`config.mk`:
```
export PLATFORM = ihp-sg13g2
export DESIGN_NAME = brick_accum_ctrl
export DESIGN_NICKNAME = d
export VERILOG_FILES = /design/src/rtl/brick_pkg.sv /design/src/rtl/brick_loop_cnt.sv /design/src/rtl/brick_accum_ctrl.sv
export SDC_FILE = /design/constraint.sdc
export NUM_CORES = 1
export LEC_CHECK = 0
export BUFFER_PORTS_ARGS = -buffer_cell sg13g2_buf_4
export CAP_MARGIN = 10
export CORE_MARGIN = 25
export CORE_UTILIZATION = 50
export DETAILED_ROUTE_END_ITERATION = 10
export PLACE_DENSITY = 0.81
export SLEW_MARGIN = 20
export SYNTH_ARGS = -nofsm -noshare
export SYNTH_HDL_FRONTEND = slang
export SYNTH_SLANG_ARGS = --single-unit
```
`constraint.sdc`:
```
create_clock -name i_clk -period 3.8 [get_ports i_clk]
set_input_delay 0.38 -clock i_clk [delete_from_list [all_inputs] [get_ports i_clk]]
set_output_delay 0.38 -clock i_clk [all_outputs]
set_load 0.02 [all_outputs]
```
`src/rtl/brick_pkg.sv`:
```
// brick_pkg
//   Shared types and helpers for the bit-brick accumulation controller.
//   - prec_e        : operand precision code (2b / 4b / 8b, code 3 aliases 8b)
//   - state_e       : controller FSM states
//   - BRICK_SUM_W   : width of the signed 16-lane adder output
//   - BRICK_BITS    : bits per brick (each brick index step is a 2-bit shift)
//   - brick_count   : precision code -> number of 2-bit bricks (1, 2 or 4)
//   - brick_last_sel: precision code -> index of the MSB (signed) brick
package brick_pkg;

  typedef enum logic [1:0] {
    PREC_2B     = 2'd0,
    PREC_4B     = 2'd1,
    PREC_8B     = 2'd2,
    PREC_8B_ALT = 2'd3
  } prec_e;

  typedef enum logic [1:0] {
    ST_IDLE  = 2'd0,
    ST_RUN   = 2'd1,
    ST_DRAIN = 2'd2,
    ST_DONE  = 2'd3
  } state_e;

  localparam int BRICK_SUM_W = 9;
  localparam int BRICK_BITS  = 2;

  // Code 3 is not a real precision; treat it as 8b so a bad config still
  // produces a well-formed (full precision) job.
  function automatic logic [2:0] brick_count(input prec_e prec);
    case (prec)
      PREC_2B: brick_count = 3'd1;
      PREC_4B: brick_count = 3'd2;
      default: brick_count = 3'd4;
    endcase
  endfunction

  function automatic logic [1:0] brick_last_sel(input prec_e prec);
    logic [2:0] cnt;
    cnt = brick_count(prec);
    brick_last_sel = 2'(cnt - 3'd1);
  endfunction

endpackage

```
`src/rtl/brick_loop_cnt.sv`:
```
// brick_loop_cnt
//   Nested issue counters for one job: vector chunk (outer), weight brick,
//   activation brick (inner). Counters clear on i_clear and advance once per
//   i_adv. On the last issue they hold, so the final selects stay visible
//   after the run ends.
// Ports:
//   i_clk, i_rst     clock, synchronous active-high reset
//   i_clear          zero all counters (job start)
//   i_adv            one issue happened this cycle, step to the next pair
//   i_nw_m1/i_na_m1  last weight / activation brick index for this job
//   i_nvec_m1        last vector chunk index for this job
//   o_vec_idx        current chunk index
//   o_w_sel/o_a_sel  current weight / activation brick index
//   o_last           current position is the final issue of the job
module brick_loop_cnt #(
  parameter int VEC_W = 8
) (
  input  logic             i_clk,
  input  logic             i_rst,
  input  logic             i_clear,
  input  logic             i_adv,
  input  logic [1:0]       i_nw_m1,
  input  logic [1:0]       i_na_m1,
  input  logic [VEC_W-1:0] i_nvec_m1,
  output logic [VEC_W-1:0] o_vec_idx,
  output logic [1:0]       o_w_sel,
  output logic [1:0]       o_a_sel,
  output logic             o_last
);

  logic [VEC_W-1:0] vec_q, vec_d;
  logic [1:0]       w_q, w_d;
  logic [1:0]       a_q, a_d;

  logic a_wrap, w_wrap, v_last;

  assign a_wrap = (a_q == i_na_m1);
  assign w_wrap = (w_q == i_nw_m1);
  assign v_last = (vec_q == i_nvec_m1);
  assign o_last = a_wrap && w_wrap && v_last;

  always_comb begin
    vec_d = vec_q;
    w_d   = w_q;
    a_d   = a_q;
    if (i_clear) begin
      vec_d = '0;
      w_d   = '0;
      a_d   = '0;
    end else if (i_adv && !o_last) begin
      if (!a_wrap) begin
        a_d = a_q + 2'd1;
      end else begin
        a_d = '0;
        if (!w_wrap) begin
          w_d = w_q + 2'd1;
        end else begin
          w_d   = '0;
          vec_d = vec_q + VEC_W'(1);
        end
      end
    end
  end

  always_ff @(posedge i_clk) begin
    if (i_rst) begin
      vec_q <= '0;
      w_q   <= '0;
      a_q   <= '0;
    end else begin
      vec_q <= vec_d;
      w_q   <= w_d;
      a_q   <= a_d;
    end
  end

  assign o_vec_idx = vec_q;
  assign o_w_sel   = w_q;
  assign o_a_sel   = a_q;

endmodule

```
`src/rtl/brick_accum_ctrl.sv`:
```
// brick_accum_ctrl
//   Sequencer for the 16-lane brick adder. A job walks every (chunk, weight
//   brick, activation brick) triple, one per cycle, and accumulates each adder
//   sum shifted by its brick significance into a signed result that is
//   returned over a valid/ready handshake.
// Ports:
//   i_clk, i_rst              clock, synchronous active-high reset
//   i_start                   job start, only taken in IDLE
//   i_w_prec, i_a_prec        precision codes (0=2b, 1=4b, 2/3=8b)
//   i_num_vec                 number of 16-element chunks (0 means 1)
//   o_busy                    job in progress (RUN, DRAIN, DONE)
//   o_issue                   selects below are valid this cycle
//   o_vec_idx, o_w_sel, o_a_sel  current chunk and brick indices
//   o_w_signed, o_a_signed    current brick is the operand's MSB brick
//   i_brick_sum               adder output for the previous cycle's selects
//   o_result, o_valid, i_ready  result handshake
module brick_accum_ctrl
  import brick_pkg::*;
#(
  parameter int ACC_W = 32,
  parameter int VEC_W = 8
) (
  input  logic                          i_clk,
  input  logic                          i_rst,
  input  logic                          i_start,
  input  logic [1:0]                    i_w_prec,
  input  logic [1:0]                    i_a_prec,
  input  logic [VEC_W-1:0]              i_num_vec,
  output logic                          o_busy,
  output logic                          o_issue,
  output logic [VEC_W-1:0]              o_vec_idx,
  output logic [1:0]                    o_w_sel,
  output logic [1:0]                    o_a_sel,
  output logic                          o_w_signed,
  output logic                          o_a_signed,
  input  logic signed [BRICK_SUM_W-1:0] i_brick_sum,
  output logic signed [ACC_W-1:0]       o_result,
  output logic                          o_valid,
  input  logic                          i_ready
);

  state_e state_q, state_d;

  // Job configuration latched at start so the inputs may change mid-job.
  logic [1:0]       nw_m1_q, nw_m1_d;
  logic [1:0]       na_m1_q, na_m1_d;
  logic [VEC_W-1:0] nvec_m1_q, nvec_m1_d;

  // Copy of the issue and selects from the previous cycle, aligned with the
  // adder output that arrives one cycle after the selects.
  logic       issue_d1_q;
  logic [1:0] w_sel_d1_q;
  logic [1:0] a_sel_d1_q;

  logic [ACC_W-1:0] acc_q, acc_d;

  logic             start_take;
  logic             last_issue;
  logic [ACC_W-1:0] sum_ext;
  logic [3:0]       shamt;
  logic [ACC_W-1:0] addend;

  assign start_take = (state_q == ST_IDLE) && i_start;

  // Configuration next-state: load only on an accepted start.
  always_comb begin
    nw_m1_d   = nw_m1_q;
    na_m1_d   = na_m1_q;
    nvec_m1_d = nvec_m1_q;
    if (start_take) begin
      nw_m1_d   = brick_last_sel(prec_e'(i_w_prec));
      na_m1_d   = brick_last_sel(prec_e'(i_a_prec));
      nvec_m1_d = (i_num_vec == '0) ? '0 : (i_num_vec - VEC_W'(1));
    end
  end

  brick_loop_cnt #(
    .VEC_W (VEC_W)
  ) u_loop_cnt (
    .i_clk     (i_clk),
    .i_rst     (i_rst),
    .i_clear   (start_take),
    .i_adv     (o_issue),
    .i_nw_m1   (nw_m1_q),
    .i_na_m1   (na_m1_q),
    .i_nvec_m1 (nvec_m1_q),
    .o_vec_idx (o_vec_idx),
    .o_w_sel   (o_w_sel),
    .o_a_sel   (o_a_sel),
    .o_last    (last_issue)
  );

  // FSM next state and state-decoded outputs.
  always_comb begin
    state_d = state_q;
    o_busy  = 1'b0;
    o_issue = 1'b0;
    o_valid = 1'b0;
    case (state_q)
      ST_IDLE: begin
        if (i_start) state_d = ST_RUN;
      end
      ST_RUN: begin
        o_busy  = 1'b1;
        o_issue = 1'b1;
        if (last_issue) state_d = ST_DRAIN;
      end
      ST_DRAIN: begin
        // The last issue's sum lands this cycle; nothing new is issued.
        o_busy  = 1'b1;
        state_d = ST_DONE;
      end
      ST_DONE: begin
        o_busy  = 1'b1;
        o_valid = 1'b1;
        if (i_ready) state_d = ST_IDLE;
      end
      default: state_d = ST_IDLE;
    endcase
  end

  // Brick significance: weight brick w and activation brick a together
  // contribute at bit position 2*(w + a).
  assign sum_ext = {{(ACC_W-BRICK_SUM_W){i_brick_sum[BRICK_SUM_W-1]}}, i_brick_sum};
  assign shamt   = {1'b0, w_sel_d1_q, 1'b0} + {1'b0, a_sel_d1_q, 1'b0};
  assign addend  = sum_ext << shamt;

  // Accumulator wraps at ACC_W by plain modular addition.
  always_comb begin
    acc_d = acc_q;
    if (start_take) begin
      acc_d = '0;
    end else if (issue_d1_q) begin
      acc_d = acc_q + addend;
    end
  end

  always_ff @(posedge i_clk) begin
    if (i_rst) begin
      state_q    <= ST_IDLE;
      nw_m1_q    <= '0;
      na_m1_q    <= '0;
      nvec_m1_q  <= '0;
      issue_d1_q <= 1'b0;
      w_sel_d1_q <= '0;
      a_sel_d1_q <= '0;
      acc_q      <= '0;
    end else begin
      state_q    <= state_d;
      nw_m1_q    <= nw_m1_d;
      na_m1_q    <= na_m1_d;
      nvec_m1_q  <= nvec_m1_d;
      issue_d1_q <= o_issue;
      w_sel_d1_q <= o_w_sel;
      a_sel_d1_q <= o_a_sel;
      acc_q      <= acc_d;
    end
  end

  // Signedness flags qualify the issued selects; outside RUN they are low.
  assign o_w_signed = o_issue && (o_w_sel == nw_m1_q);
  assign o_a_signed = o_issue && (o_a_sel == na_m1_q);
  assign o_result   = acc_q;

endmodule
```
==> impl_summary.txt, run 1 <==
----------------------------------------------------
[Status]
  Status ... finished with violations
  Violated checks ... fanout limit

[Clock network]
  Gates resized, CTS repair ... 0
  Inserted Clock Buffers ... 17
  Deepest level of the CTS H-tree ... 4
  CTS clock-pin slew for the worst setup and hold paths ... 0.03 ns
  Number of setup buffers added after CTS ... 0
  Clock root buffer ... sg13g2_buf_4
  TritonCTS sink count ... 63
  CTS tree ... done
  Max Buffers Root-to-Sink ... 2
  Total of hold buffers inserted after clock tree synthesis ... 0
  Clock Latency Late Sink ... 0.33 ns

[Floorplan]
  Total number of placement rows ... 35
  Io pins ... 74
  Starting utilization of the core area ... 51.5%
  Overall die width ... 186 µm
  Number of tapcells ... 0
  Core footprint ... 0.0179 mm²
  Die Y-Extent ... 186 µm
  Overall die area ... 0.0345 mm²

[STA]
  Shortest period the worst path allows ... 3.45 ns
  Clock skew after layout ... 0.00623 ns
  Count of final max-slew check failures ... 0
  RSZ-0062 raised after global routing ... false
  Relative slew slack ... 83.9%
  Final-layout setup total negative slack ... 0 ns
  FMAX ... 0.290 GHz
  Setup Viol. Count Final ... 0
  Crit share post-route ... 90.9%
  Worst Tran Pin Value ... 0.405 ns
  Hold Fails Final Rpt ... 0
  Max-fanout violation count ... 1

[Final layout]
  Count of inserted antenna diode cells ... 0
  Fillers ... 946
  Area grow syn2layout ... 18.9%
  Finished layout cell area ... 0.0110 mm²
  Sequential cell area in the final layout ... 0.00309 mm²
  Share of post-route cells with drive strength above 1 ... 12.0%
  Multi-input gate area in the final layout ... 0.00561 mm²
  # nets final ... 833
  Flip-flop count of the largest register, all copies and words added ... 32

[Synthesis]
  Register bit count reported by yosys ... 63
  Most instantiated flip-flop cell in the synthesis netlist ... sg13g2_dfrbpq_1
  Count of synthesis-stage warnings from yosys ... 1
  Commonest cells in the synthesized netlist ... sg13g2_nor2_1 (86), sg13g2_nand2_1 (75), sg13g2_dfrbpq_1 (63)
  Post-Synthesis Mean Instance Area ... 13.8 µm²
  Top cells by area, synth ... sg13g2_dfrbpq_1 (33%), sg13g2_nor2_1 (6.8%), sg13g2_xnor2_1 (6.5%)
  Synthesized netlist cell count ... 670
  Most area-hungry cell type in the Yosys netlist ... sg13g2_dfrbpq_1
  Area share of the largest cell type after synthesis ... 33.5%
  Sequential fraction of the synthesis area ... 33.5%
  Most used standard cell by instance count after synthesis ... sg13g2_nor2_1
  Number of distinct library cell variants in the gate-level netlist after synthesis ... 35
  Synthesized area ... 0.00922 mm²

[Pwr]
  Net switching component of the power ... 0.391 mW
  Peak supply drop ... 6.98 mV
  Leakage power figure ... 496 nW
  Part of the power in the clock network ... 28.5%
  Switching Share ... 21.9%
  Flop pwr share ... 54.5%
  Internal power ... 1.40 mW
  Pwr dens ... 163 mW/mm²
  Fraction of power consumed by combinational cells ... 17.0%

[Route]
  DRC violation count after routing ... 0
  Starting DRT DRC Count ... 363
  Routed vias ... 4950
  Average wire per cell in the routed design ... 23.5 µm
  Detail Route Antenna Nets ... 0
  Final routed wirelength across all metal layers ... 18900 µm
  Detailed-routing iteration count for the pre-antenna-repair pass ... 5
  Vias per cell ... 6.13

[Global route]
  Initial antenna violation count ... 0
  Total routing resource utilization after global routing ... 7.59%
  Pin count of the biggest net entering global routing ... 17
  Via count of the first global-routing pass ... 4883
  Overflow left after global routing ... 0
  Wire length of the first global-routing pass ... 30700 µm

[Setup path]
  Reg2Reg Launch Point ... w_sel_d1_q[0]
  Worst Setup SP ... w_sel_d1_q[0]
  Data required time of the critical path ... 4.00 ns
  Data arrival time of the critical path ... 3.65 ns
  Crit-path max FO ... 8
  Critical Path End Type ... flop
  Critical path endpoint ... o_result[30]
  Kind of critical path ... flop to flop
  Reg-to-reg endpoint ... o_result[30]
  R2R setup slack ... 0.35 ns
  Setup crit start kind ... flop
  Number of cell instances on the worst register-to-register path ... 19

[Place]
  RD Place Congestion ... 0.532
  Estimated wirelength of the detail-placed design ... 15400 µm
  Count of buffers from port buffering ... 73
  Dpl cell area ... 0.0106 mm²

[Run]
  Maximum Capacitance Violations ... 0

[Min path]
  Path class of the lowest-slack min-delay path ... input port to flop

----------------------------------------------------
-- cells in the final DEF (no fill, tap or decap), types with 9 or more instances in the layout --
| cell | count |
|---|---|
| sg13g2_a21o_1 | 10 |
| sg13g2_a21oi_1 | 42 |
| sg13g2_a221oi_1 | 16 |
| sg13g2_a22oi_1 | 15 |
| sg13g2_and2_1 | 15 |
| sg13g2_and3_1 | 9 |
| sg13g2_buf_1 | 29 |
| sg13g2_buf_4 | 74 |
| sg13g2_buf_8 | 16 |
| sg13g2_dfrbpq_1 | 63 |
| sg13g2_inv_1 | 26 |
| sg13g2_mux2_1 | 24 |
| sg13g2_nand2_1 | 75 |
| sg13g2_nand2b_1 | 13 |
| sg13g2_nand3_1 | 18 |
| sg13g2_nand4_1 | 11 |
| sg13g2_nor2_1 | 86 |
| sg13g2_nor2b_1 | 17 |
| sg13g2_nor3_1 | 23 |
| sg13g2_nor4_1 | 14 |
| sg13g2_o21ai_1 | 39 |
| sg13g2_or2_1 | 12 |
| sg13g2_tiehi | 63 |
| sg13g2_xnor2_1 | 41 |
| sg13g2_xor2_1 | 36 |
-- layer usage --
metal   track usage [%]  up-vias  wire [µm]
Metal5                0        -         48
Metal1                -     2564          -
Metal4            0.224        2       1200
Metal3             11.4      195       7820
Metal2             19.6     2189       9860
-- worst min-delay path by stage --
stage | startpoint | end | cells after the start
final | i_rst | nvec_m1_q[6] | 2
after global routing | i_rst | nvec_m1_q[6] | 2
after CTS | i_rst | nvec_m1_q[6] | 2
after detailed placement | nvec_m1_q[5] | nvec_m1_q[5] | 2
after global placement | nvec_m1_q[4] | nvec_m1_q[4] | 2
after floorplan | nvec_m1_q[4] | nvec_m1_q[4] | 2
-- power groups by stage --
stage | registers, mW | logic [mW] | clock network, mW
floorplan | 0.985 | 0.204 | 0
global placement | 0.982 | 0.294 | 0
detailed placement | 0.984 | 0.302 | 0
CTS | 0.975 | 0.304 | 0.524
global route | 0.978 | 0.337 | 0.551
finish | 0.974 | 0.304 | 0.509
-- cell type report --
type / instances / area share [%]
clock buffer: 17 / 3.58
clock inverter: 1 / 0.0497
inverter: 25 / 1.24
multi-input combinational: 536 / 51.2
sequential: 63 / 28.2
tie: 63 / 4.17
timing repair buffer: 102 / 11.6
-- worst max-delay path: stages (launching register included) --
cell	delay, ns
sg13g2_dfrbpq_1	0.18
sg13g2_buf_1	0.14
sg13g2_buf_1	0.14
sg13g2_a21o_1	0.13
sg13g2_a21oi_1	0.19
sg13g2_buf_1	0.22
sg13g2_buf_1	0.14
sg13g2_nand2_1	0.08
sg13g2_a21oi_1	0.15
sg13g2_nor4_1	0.09
sg13g2_o21ai_1	0.10
sg13g2_nand4_1	0.36
sg13g2_and4_1	0.18
sg13g2_or3_1	0.15
sg13g2_a221oi_1	0.30
sg13g2_a21oi_2	0.22
sg13g2_buf_1	0.19
sg13g2_mux2_1	0.17
sg13g2_xnor2_1	0.10
sg13g2_nor2_1	0.08
-- kinds of logic after synthesis --
family | Yosys count | share of synthesized area [%]
and+or+nand+nor | 305 | 28.4
muxes | 27 | 5.96
AOI/OAI and AO/OA | 127 | 14.4
other | 1 | 0.0787
buffers and inverters | 70 | 5.59
DFF | 63 | 33.5
xor gates and xnor gates | 77 | 12.1
-- per-stage QoR --
| stage | cells | setup slack, ns | hold WS, ns | power [mW] | util, % |
|---|---|---|---|---|---|
| finish | 807 | 0.347 | 0.194 | 1.79 | 61.2 |
| global route | 807 | 0.0204 | 0.170 | 1.87 | 61.2 |
| CTS | 807 | 0.362 | 0.175 | 1.80 | 61.2 |
| detailed placement | 789 | 0.435 | 0.290 | 1.29 | 59.0 |
| global placement | 789 | 0.628 | 0.284 | 1.28 | 59.0 |
| floorplan | 732 | 1.21 | 0.272 | 1.19 | - |
(Power assumes the default switching activity.)
==> run 2, diff against run 1 <==
- PLACE_DENSITY: 0.81 -> 0.69
==> run 2 against run 1 <==
  * Critical path depth decreased by 2
  * Wire length decreased by 0.22%
  * Clock power hardly changed
  * Final cell count stayed put
  * Via count down 1.0%
  * Global-route usage is essentially flat
  * Critical endpoint is now o_result[20]
  * Sequential power about the same
  * Utilization did not move
  * Maximum frequency up 3.8%
  * The run still ends with fanout limit unresolved
==> impl_summary.txt, run 2 (synthesis results as in run 1) <==
----------------------------------------------------
[Status]
  Status ... finished with violations
  Violated checks ... fanout limit

[Clock network]
  Max Buffers Root-to-Sink ... 2
  TritonCTS sink count ... 63
  Clock root buffer ... sg13g2_buf_4
  Inserted Clock Buffers ... 17
  Gates resized, CTS repair ... 0
  Clock Latency Late Sink ... 0.33 ns
  Deepest level of the CTS H-tree ... 4
  Number of setup buffers added after CTS ... 0
  CTS tree ... done
  CTS clock-pin slew for the worst setup and hold paths ... 0.03 ns
  Total of hold buffers inserted after clock tree synthesis ... 0

[Floorplan]
  Total number of placement rows ... 35
  Overall die width ... 186 µm
  Die Y-Extent ... 186 µm
  Number of tapcells ... 0
  Overall die area ... 0.0345 mm²
  Io pins ... 74
  Core footprint ... 0.0179 mm²
  Starting utilization of the core area ... 51.5%

[Setup path]
  Setup crit start kind ... flop
  Data required time of the critical path ... 4.00 ns
  Number of cell instances on the worst register-to-register path ... 17
  Reg-to-reg endpoint ... o_result[20]
  Kind of critical path ... flop to flop
  Critical Path End Type ... flop
  Crit-path max FO ... 6
  Worst Setup SP ... a_sel_d1_q[0]
  Reg2Reg Launch Point ... a_sel_d1_q[0]
  Data arrival time of the critical path ... 3.53 ns
  R2R setup slack ... 0.47 ns

[Final layout]
  Final Core Density ... 61.2%
  Share of post-route cells with drive strength above 1 ... 12.0%
  Non-filler cells, final ... 807
  Commonest cells after routing, fill and taps aside ... sg13g2_nor2_1 (86), sg13g2_nand2_1 (75), sg13g2_buf_4 (74)
  Commonest non-fill, non-tap cell in the layout ... sg13g2_nor2_1
  Area grow syn2layout ... 18.9%
  # nets final ... 833
  Flip-flop count of the largest register, all copies and words added ... 32
  Count of inserted antenna diode cells ... 0

[STA]
  Count of final max-slew check failures ... 0
  Shortest period the worst path allows ... 3.33 ns
  Final critical-path setup slack ... 0.473 ns
  Setup Viol. Count Final ... 0
  FMAX ... 0.301 GHz
  Relative slew slack ... 85.1%
  Hold Fails Final Rpt ... 0
  Final-layout setup total negative slack ... 0 ns
  Crit share post-route ... 87.5%
  Clock skew after layout ... 0.00486 ns
  RSZ-0062 raised after global routing ... false
  Worst Tran Pin Value ... 0.373 ns
  Max-fanout violation count ... 1

[Route]
  Detailed-routing iteration count for the pre-antenna-repair pass ... 4
  DRC violation count after routing ... 0
  Vias per cell ... 6.07
  Average wire per cell in the routed design ... 23.4 µm
  Final routed wirelength across all metal layers ... 18900 µm
  Starting DRT DRC Count ... 246
  Detail Route Antenna Nets ... 0
  Routed vias ... 4900

[Min path]
  Critical hold path startpoint ... i_rst
  Cell depth of the worst hold path ... 2
  Path class of the lowest-slack min-delay path ... input port to flop
  Worst Hold Endpoint ... nvec_m1_q[7]

[Global route]
  Initial antenna violation count ... 0
  Overflow left after global routing ... 0
  Pin count of the biggest net entering global routing ... 17
  Wire length of the first global-routing pass ... 30500 µm
  Via count of the first global-routing pass ... 4877
  Total routing resource utilization after global routing ... 7.57%

[Place]
  RD Place Congestion ... 0.510
  Estimated wirelength of the detail-placed design ... 15100 µm
  Count of buffers from port buffering ... 73
  Post-placement cell count ... 789
  Placement Setup Slack ... 0.537 ns

[Pwr]
  Leakage power figure ... 495 nW
  Peak supply drop ... 2.31 mV
  Pwr dens ... 163 mW/mm²
  Total power draw ... 1.79 mW

[Run]
  Maximum Capacitance Violations ... 0

----------------------------------------------------
-- run 2: cell counts in the layout (fill, tap and decap cells not counted) --
No cell type changed its count.
-- run 2: metrics by stage --
stage                     hold slack (ns)  area [µm²]
final                               0.196       11000
after global placement              0.286       10600
after floorplan                     0.272        9670
after global routing                0.165       11000
after CTS                           0.179       11000
after detailed placement            0.288       10600
-- run 2: worst max-delay path by stage --
stage                   end  depth (start not counted)
2_1_floorplan  o_result[31]                         16
3_3_place_gp   o_result[20]                         16
3_5_place_dp   o_result[20]                         17
5_1_grt        o_result[20]                         17
4_1_cts        o_result[20]                         17
6_report       o_result[20]                         17
-- run 2: report_power, final --
group	switching, mW	total, mW	internal, mW
clock network	0.195	0.512	0.317
logic	0.173	0.304	0.131
registers	0.0261	0.974	0.948
-- run 2: worst max-delay path: stages (launching register included) --
cell and delay (ns):
sg13g2_dfrbpq_1 0.24, sg13g2_buf_1 0.16, sg13g2_xor2_1 0.35, sg13g2_buf_1 0.23
sg13g2_a22oi_1 0.16, sg13g2_a22oi_1 0.18, sg13g2_nand2_1 0.13, sg13g2_a221oi_1 0.22
sg13g2_a21oi_1 0.14, sg13g2_nand2_1 0.08, sg13g2_a221oi_1 0.12, sg13g2_or3_1 0.16
sg13g2_a221oi_1 0.30, sg13g2_a21oi_2 0.23, sg13g2_buf_1 0.19, sg13g2_mux2_1 0.16
sg13g2_xor2_1 0.10, sg13g2_nor2_1 0.06
-- run 2: layer usage --
layer	routed length, µm	GRT usage [%]	vias to the layer above
Metal5	11	0	-
Metal3	8400	12.1	133
Metal1	-	-	2557
Metal2	9740	18.8	2208
Metal4	730	0.0395	2
-- run 2: area by class of cell --
type                    instances  area, µm²
flip-flops and latches         63       3090
tie cells                      63        457
clock inverters                 1       5.44
fillers                       969       6950
multi-input cells             536       5610
clock buffers                  17        392
inverters                      25        136
repair buffers                102       1270
